$ cat config.mk
export PLATFORM = ihp-sg13g2
export DESIGN_NAME = power_seq_gen
export DESIGN_NICKNAME = d
export VERILOG_FILES = /design/src/rtl/power_seq_gen.sv
export SDC_FILE = /design/constraint.sdc
export NUM_CORES = 1
export LEC_CHECK = 0
export BUFFER_PORTS_ARGS = -buffer_cell sg13g2_buf_2
export CELL_PAD_IN_SITES_DETAIL_PLACEMENT = 1
export CELL_PAD_IN_SITES_GLOBAL_PLACEMENT = 1
export CORE_ASPECT_RATIO = 1.75
export CORE_UTILIZATION = 35
export DETAILED_ROUTE_END_ITERATION = 10
export GPL_TIMING_DRIVEN = 0
export PLACE_DENSITY_LB_ADDON = 0.1
export SYNTH_ARGS = -nofsm -noshare
export SYNTH_HDL_FRONTEND = slang
export SYNTH_SLANG_ARGS = --single-unit
$ cat constraint.sdc
create_clock -name clk -period 6.3 [get_ports clk]
set_input_delay 1.26 -clock clk [delete_from_list [all_inputs] [get_ports clk]]
set_output_delay 1.26 -clock clk [all_outputs]
set_load 0.005 [all_outputs]
$ cat src/rtl/power_seq_gen.sv
// Power-sequence generator: emits n^2 or n^3 for n = 1, 2, 3, ... over a valid/ready
// handshake, built from forward differences and stopped by a term count or by overflow.
module power_seq_gen #(
    parameter int WIDTH = 32,
    parameter int CNT_W = 16
) (
    input  logic             clk,
    input  logic             reset_n,
    input  logic             start_i,
    input  logic             abort_i,
    input  logic             mode_i,
    input  logic [CNT_W-1:0] count_i,
    input  logic             ready_i,
    output logic [WIDTH-1:0] val_o,
    output logic             valid_o,
    output logic             last_o,
    output logic             busy_o,
    output logic             done_o,
    output logic             ovf_o
);
    typedef enum logic {S_IDLE = 1'b0, S_RUN = 1'b1} state_t;

    localparam logic [WIDTH:0] MAX_VAL = {1'b0, {WIDTH{1'b1}}};

    state_t           state_q, state_d;
    logic [WIDTH-1:0] val_q, val_d;
    logic [WIDTH:0]   d1_q, d1_d, d2_q, d2_d, d3_q, d3_d;
    logic [CNT_W-1:0] cnt_q, cnt_d, lim_q, lim_d;
    logic             last_q, last_d, done_q, done_d, ovf_q, ovf_d;

    logic             start_ok_s, accept_s, ovf_now_s, nlast_s;
    logic [WIDTH:0]   sum_s, nd1_s, nd2_s, nsum_s;
    logic [CNT_W-1:0] ncnt_s;

    assign start_ok_s = (state_q == S_IDLE) && start_i && !abort_i;
    assign accept_s   = (state_q == S_RUN) && ready_i && !abort_i;
    assign sum_s      = {1'b0, val_q} + d1_q;
    assign nd1_s      = d1_q + d2_q;
    assign nd2_s      = d2_q + d3_q;
    assign ovf_now_s  = (sum_s > MAX_VAL) || (d1_q > MAX_VAL);
    // Lookahead one term so last_o can be registered alongside the term it qualifies
    assign nsum_s     = {1'b0, sum_s[WIDTH-1:0]} + nd1_s;
    assign ncnt_s     = (cnt_q == {CNT_W{1'b1}}) ? cnt_q : cnt_q + CNT_W'(1'b1);
    assign nlast_s    = ((lim_q != '0) && (ncnt_s == lim_q)) ||
                        (nsum_s > MAX_VAL) || (nd1_s > MAX_VAL);

    // State register
    always_ff @(posedge clk or negedge reset_n) begin
        if (!reset_n) begin
            state_q <= S_IDLE;
        end else begin
            state_q <= state_d;
        end
    end

    // Next-state logic; abort has priority over any acceptance
    always_comb begin
        state_d = state_q;
        case (state_q)
            S_IDLE: begin
                if (start_ok_s) state_d = S_RUN;
                else            state_d = S_IDLE;
            end
            S_RUN: begin
                if (abort_i)                state_d = S_IDLE;
                else if (ready_i && last_q) state_d = S_IDLE;
                else                        state_d = S_RUN;
            end
            default: state_d = S_IDLE;
        endcase
    end

    // Output decode
    always_comb begin
        busy_o  = (state_q == S_RUN);
        valid_o = (state_q == S_RUN);
        val_o   = val_q;
        last_o  = last_q;
        done_o  = done_q;
        ovf_o   = ovf_q;
    end

    // Datapath next-state: difference-engine init, advance and termination
    always_comb begin
        val_d  = val_q;
        d1_d   = d1_q;
        d2_d   = d2_q;
        d3_d   = d3_q;
        cnt_d  = cnt_q;
        lim_d  = lim_q;
        last_d = last_q;
        ovf_d  = ovf_q;
        done_d = 1'b0;
        if (start_ok_s) begin
            val_d  = WIDTH'(1'b1);
            d1_d   = mode_i ? (WIDTH+1)'(4'd7)  : (WIDTH+1)'(4'd3);
            d2_d   = mode_i ? (WIDTH+1)'(4'd12) : (WIDTH+1)'(4'd2);
            d3_d   = mode_i ? (WIDTH+1)'(4'd6)  : (WIDTH+1)'(4'd0);
            cnt_d  = CNT_W'(1'b1);
            lim_d  = count_i;
            last_d = (count_i == CNT_W'(1'b1));
            ovf_d  = 1'b0;
        end else if ((state_q == S_RUN) && abort_i) begin
            last_d = 1'b0;
        end else if (accept_s && last_q) begin
            done_d = 1'b1;
            ovf_d  = ovf_now_s;
            last_d = 1'b0;
        end else if (accept_s) begin
            val_d  = sum_s[WIDTH-1:0];
            d1_d   = nd1_s;
            d2_d   = nd2_s;
            cnt_d  = ncnt_s;
            last_d = nlast_s;
        end else begin
            done_d = 1'b0;
        end
    end

    // Datapath registers
    always_ff @(posedge clk or negedge reset_n) begin
        if (!reset_n) begin
            val_q  <= '0;
            d1_q   <= '0;
            d2_q   <= '0;
            d3_q   <= '0;
            cnt_q  <= '0;
            lim_q  <= '0;
            last_q <= 1'b0;
            done_q <= 1'b0;
            ovf_q  <= 1'b0;
        end else begin
            val_q  <= val_d;
            d1_q   <= d1_d;
            d2_q   <= d2_d;
            d3_q   <= d3_d;
            cnt_q  <= cnt_d;
            lim_q  <= lim_d;
            last_q <= last_d;
            done_q <= done_d;
            ovf_q  <= ovf_d;
        end
    end
endmodule
==> results.md, run 1 <==
* Status: finished with violations
* Failing checks: fanout limit
* I/O pin count at 59
* Layout Area Growth over Synthesis at 16.0%
* Hold_buf cts at 0
* Cts repair resizes at 0
* Leak pwr at 2300 nW
* Peak fanout along the critical path at 8
* Register-to-Register Setup Slack at 1.82 ns
* Min Tclk post-route at 4.48 ns
* Nets at 1995
* Ant. Diodes at 0
* Global Route Usage Sum at 10.6%
* Site Rows at 88
* Vias in the first global route at 12800
* RSZ-0062 raised after global routing: no
* Final Core Density at 40.9%
* Crit share post-route at 71.1%
* First drt pass iteration count at 5
* Final ANT Viol Nets at 0
* Post-DP Area at 0.0237 sq mm
* Largest cells by area after synthesis: dfrbpq_1, o21ai_1, nand2_1
* Clk buf depth at 3
* Clock slew seen by the registers of the worst setup and hold paths at 0.02 ns
* Total number of vias at 13200
* Seq/Total Area, Yosys at 29.4%
* Setup violations, final at 0
* Vias per std cell at 6.66
* Max-cap violations at 0
* Max-Slew Margin vs Limit at 78.9%
* Taps Inserted at 0
* Distinct cells, synth at 36
* HP Class: flop to flop
* Port buffer count at 58
* Cells on worst reg2reg path at 25
* Most common cell after layout, fill and taps aside: buf_1
* Area share of the largest cell type after synthesis at 29.4%
* Initial Util at 35.3%
* Syn avg cell area at 12.7 sq um
* Pins Over Slew Limit at 0
* Final hold vios at 0
* Worst EP required at 6.47 ns
* Largest net degree at the start of global routing at 17
* Reg-to-Reg End: last_o
* Horiz. Die Dim at 226 um
* Maximum VDD drop at 5.34 mV
* Synthesized Nets at 1777
* Core Box Area at 0.0634 sq mm
* Commonest register cell after synthesis: dfrbpq_1
* Worst Clk Skew at 0.0111 ns
* Critical path class: flop to flop
* Wirelength, routed at 67900 um
* # DRC at 0
* First-pass GRT wire length at 99100 um
* Hold path endpoint: cnt_q[9]
* Root Driver: buf_16
* Hold path cells at 2
* Startpoint Class: flop
* CTS tree: built
* GPL Wtd Cong at 0.484
* DR WL/cell at 34.3 um
* Reg-to-reg startpoint: d1_q[6]
* Worst-Skew Late Latency at 0.30 ns
* Worst slew pin tran at 0.530 ns
* Die area at 0.0835 sq mm
* Most frequent cells in the layout: buf_1, o21ai_1, nand2_1, dfrbpq_1, nor2_1
* Number of setup buffers added after CTS at 0
* Initial antenna violation count at 0
* Ratio of cells with drive above 1 in the final layout at 10.5%
* Synthesized cell area at 0.0224 sq mm
* Setup TNS at 0 ns
* CTS Buf Count at 49
* Clock sink count at 134
* Mapped Cells at 1755
* CP arrival at 4.65 ns
* DRT iter0 DRCs at 814
* Post-DP HPWL at 55200 um
* Synth Register Bits at 134
* GRT overflow at 0
* Yosys warnings at 1
* PwrDens at 129 mW/mm^2
* DIE HEIGHT at 369 um
* Max Clk Rate at 223 MHz
* Design Area, Final at 0.0259 sq mm
* Hold Startpoint: cnt_q[9]
* Max-fanout violation count at 1
* CTS H-Tree Depth at 5
* Synth area leader: dfrbpq_1
* Crit end category: flop
[kinds of logic (layout without fill, tap and decap cells)]
family / count (synthesis) / in the layout / share of synthesized area (%)
simple gates: 674 / 674 / 26.7
flops: 134 / 134 / 29.4
buf+inv: 329 / 551 / 12.4
xor+xnor: 139 / 139 / 9.02
mux: 22 / 22 / 1.79
compound gates: 457 / 457 / 20.7
[synthesized netlist by cell type, types with 21 or more instances]
cell,number
o21ai_1,201
nand2_1,196
buf_1,151
dfrbpq_1,134
nor2_1,119
a21oi_1,112
xnor2_1,98
inv_1,93
nand3_1,71
a22oi_1,60
and2_1,48
nor3_1,44
buf_2,41
xor2_1,41
a21o_1,40
a221oi_1,40
buf_4,30
nand4_1,27
nand2b_1,26
nor2b_1,24
or3_1,23
mux2_1,22
or2_1,21
[critical path: stages, from the launching register on]
cell	delay [ns]
dfrbpq_1	0.20
buf_16	0.09
buf_1	0.15
a22oi_1	0.15
buf_8	0.11
and2_2	0.11
buf_8	0.07
nand4_1	0.22
and3_1	0.15
buf_4	0.08
a221oi_1	0.45
xnor2_1	0.31
xnor2_1	0.25
a221oi_1	0.16
nor4_2	0.16
a21o_1	0.13
and4_1	0.15
o21ai_1	0.09
a21o_1	0.16
a221oi_1	0.42
nand3_1	0.17
a221oi_1	0.17
a21oi_1	0.08
o21ai_1	0.07
a22oi_1	0.11
or3_1	0.16
[worst max path at each step]
stage / start / endpoint / slack (ns)
6_report: d1_q[6] / last_o / 1.82
5_1_grt: d1_q[9] / last_o / 1.49
4_1_cts: d1_q[9] / last_o / 1.83
2_1_floorplan: val_o[1] / last_o / 3.19
3_5_place_dp: d1_q[9] / last_o / 1.85
3_3_place_gp: d1_q[6] / last_o / 2.15
[flip-flops by register name (all words and copies together), names as in the netlist]
| name | flops |
|---|---|
| done_o | 1 |
| d2_q | 32 |
| last_o | 1 |
| lim_q | 16 |
| cnt_q | 16 |
| ovf_o | 1 |
| val_o | 32 |
| d3_q | 1 |
| busy_o | 1 |
| d1_q | 33 |
[power breakdown]
group	total, mW	internal (mW)	switching, mW
registers	1.24	1.22	0.0184
clock network	1.54	1.13	0.411
logic	0.576	0.219	0.356
[through the flow]
step / hold WS, ns / power, mW / worst slack [ns] / instances
2_1_floorplan: 0.273 / 1.64 / 3.19 / 1755
3_3_place_gp: 0.294 / 1.80 / 2.15 / 1813
3_5_place_dp: 0.306 / 1.83 / 1.85 / 1922
4_1_cts: 0.312 / 3.37 / 1.83 / 1977
5_1_grt: 0.332 / 3.48 / 1.49 / 1977
6_report: 0.313 / 3.36 / 1.82 / 1977
[final cells by class]
cell class / count / area (sq um)
multi-input cells: 1292 / 13000
clock buffers: 49 / 2220
repair buffers: 167 / 1320
plain buffers: 235 / 2250
inverters: 94 / 513
flip-flops and latches: 134 / 6560
clock inverters: 6 / 32.7
fillers: 4725 / 37500
[metal layers]
metal / routed length, um / GRT usage (%) / part of all wire [%]
Metal2: 40200 / 30.2 / 59
Metal3: 23800 / 13.1 / 35
Metal4: 3930 / 1.21 / 5.8
Metal5: 1 / 0 / 0.0015
Note: power is estimated with default switching activity, not from simulation.
==> run 2: changes to the inputs <==
- clock period: 6.3 -> 4.3 ns (I/O delays scaled with it)
==> run 2 against run 1 <==
Net effect: the flow still finishes with violations (fanout limit); register-to-register slack worse by 1.6 ns; combinational power rose by 47%; critical path depth grew 4; power up 47%; non-clock buffer count grew 11; global-route usage hardly changed; final cell count increased by 0.56%; wire length rose by 0.14%.
==> results.md, run 2 (synthesis gave the netlist of run 1 again) <==
* Status: finished with violations
* Failing checks: fanout limit
* DIE HEIGHT at 369 um
* Global Route Usage Sum at 10.7%
* Post-DP HPWL at 55200 um
* Grt Metal3 use at 13.1%
* Nets at 2006
* Max-cap violations at 0
* CP Depth at 29
* Tot Pwr at 4.92 mW
* Largest net degree at the start of global routing at 17
* CTS H-Tree Depth at 5
* DRT iter0 DRCs at 806
* Ratio of cells with drive above 1 in the final layout at 11.1%
* Taps Inserted at 0
* Post-DP Area at 0.0237 sq mm
* Clk buf depth at 3
* # fillers at 4724
* Design Area, Final at 0.0261 sq mm
* Routing usage on Metal2 at 30.2%
* Wirelength, routed at 68000 um
* Worst slew pin tran at 0.489 ns
* Crit share post-route at 94.5%
* Layout Cells excl Fill at 1988
* Worst Clk Skew at 0.0110 ns
* Worst-Skew Late Latency at 0.30 ns
* HP Class: flop to flop
* PwrDens at 189 mW/mm^2
* Most Used Layer, Global Route: Metal2
* Final ANT Viol Nets at 0
* Crit end category: flop
* GRT overflow at 0
* Crit-path slowest cell: a221oi_1
* Hold_buf cts at 0
* Startpoint Class: flop
* Min Tclk post-route at 4.06 ns
* Hold_ws at 0.315 ns
* Setup violations, final at 0
* Worst EP required at 4.47 ns
* Max-fanout violation count at 1
* Site Rows at 88
* Critical path class: flop to flop
* First drt pass iteration count at 5
* Initial Util at 35.3%
* First-pass GRT wire length at 99100 um
* # DRC at 0
* Leak pwr at 2290 nW
* Max-Slew Margin vs Limit at 80.5%
* Final hold vios at 0
* Buf/Inv on CP at 10
* Critical path's most frequent cell: o21ai_1
* Metal4 GRT Util at 1.21%
* Pre-CTS WS at -0.147 ns
* CTS Buf Count at 49
* Horiz. Die Dim at 226 um
* Maximum VDD drop at 9.35 mV
* Core Box Area at 0.0634 sq mm
* Port buffer count at 58
* Max incr delay on CP at 0.28 ns
* Vias per std cell at 6.63
* Pins Over Slew Limit at 0
* Ant. Diodes at 0
* Multi-input gate area at 0.0131 sq mm
* Final WS setup at 0.237 ns
* Clock sink count at 134
* GPL Wtd Cong at 0.484
* Root Driver: buf_16
* Total number of vias at 13200
* Clock slew seen by the registers of the worst setup and hold paths at 0.02 ns
* Placed Cells at 1922
* Top cell family by delay on the critical path: compound AO/OA/AOI/OAI gates
* Most common cell after layout, fill and taps aside: buf_1
* Cells on worst reg2reg path at 29
* Biggest register: d1_q
* Layout Area Growth over Synthesis at 16.6%
* Max Clk Rate at 246 MHz
* DR WL/cell at 34.2 um
* Initial antenna violation count at 0
* Largest register FFs at 33
* Register area at 0.00656 sq mm
* I/O pin count at 59
* Vias in the first global route at 12800
* Hold path cells at 2
* CP arrival at 4.23 ns
* Die area at 0.0835 sq mm
* CTS tree: built
* Peak fanout along the critical path at 8
* Most frequent cells in the layout: buf_1, o21ai_1, nand2_1, dfrbpq_1, nor2_1
==> run 2: repair_timing <==
item	4_1_cts	5_1_grt
setup endpoints to repair	1	3
pin swaps	1	8
gates resized for setup	0	10
setup buffers	1	10
==> run 2: per-stage QoR <==
step	utilization, %	setup TNS [ns]
final	41.1	0
after global routing	41.1	-0.00872
after CTS	40.9	0
after detailed placement	37.4	-0.147
after global placement	36.1	0
after floorplan	-	0
==> run 2: layout make-up <==
class	count	share of cell area (%)
Buffer	235	8.64
Multi-Input combinational cell	1292	50.1
Inverter	94	1.97
Clock inverter	6	0.125
Sequential cell	134	25.2
Timing Repair Buffer	178	5.44
Clock buffer	49	8.52
==> run 2: path summary, 6_finish.rpt <==
kind                            from   endpoint  slack, ns
setup / recovery           val_o[10]      ovf_o       0.24
hold / removal             cnt_q[14]  cnt_q[14]       0.32
setup reg to reg           val_o[10]      ovf_o       0.24
hold reg to reg            cnt_q[14]  cnt_q[14]       0.32
min in group asynchronous    reset_n  val_o[22]       1.24
max in group asynchronous    reset_n    d2_q[2]       2.39
==> run 2: where the power goes <==
part / internal [mW] / switching [mW]
registers: 1.79 / 0.0269
clock network: 1.65 / 0.601
logic: 0.322 / 0.523
==> run 2: layer usage <==
metal	up-vias	routed length, um
Metal1	6537	-
Metal2	6281	39900
Metal3	357	23800
Metal4	0	4230
Metal5	-	0
==> run 2: worst register-to-register path: cells and delay by family, from the launching register on <==
kind	cells	stage delay, ns
AOI/OAI and AO/OA	12	1.45
xor gates and xnor gates	1	0.15
buffers and inverters	10	1.28
DFF	1	0.18
muxes	1	0.13
and+or+nand+nor	5	0.74
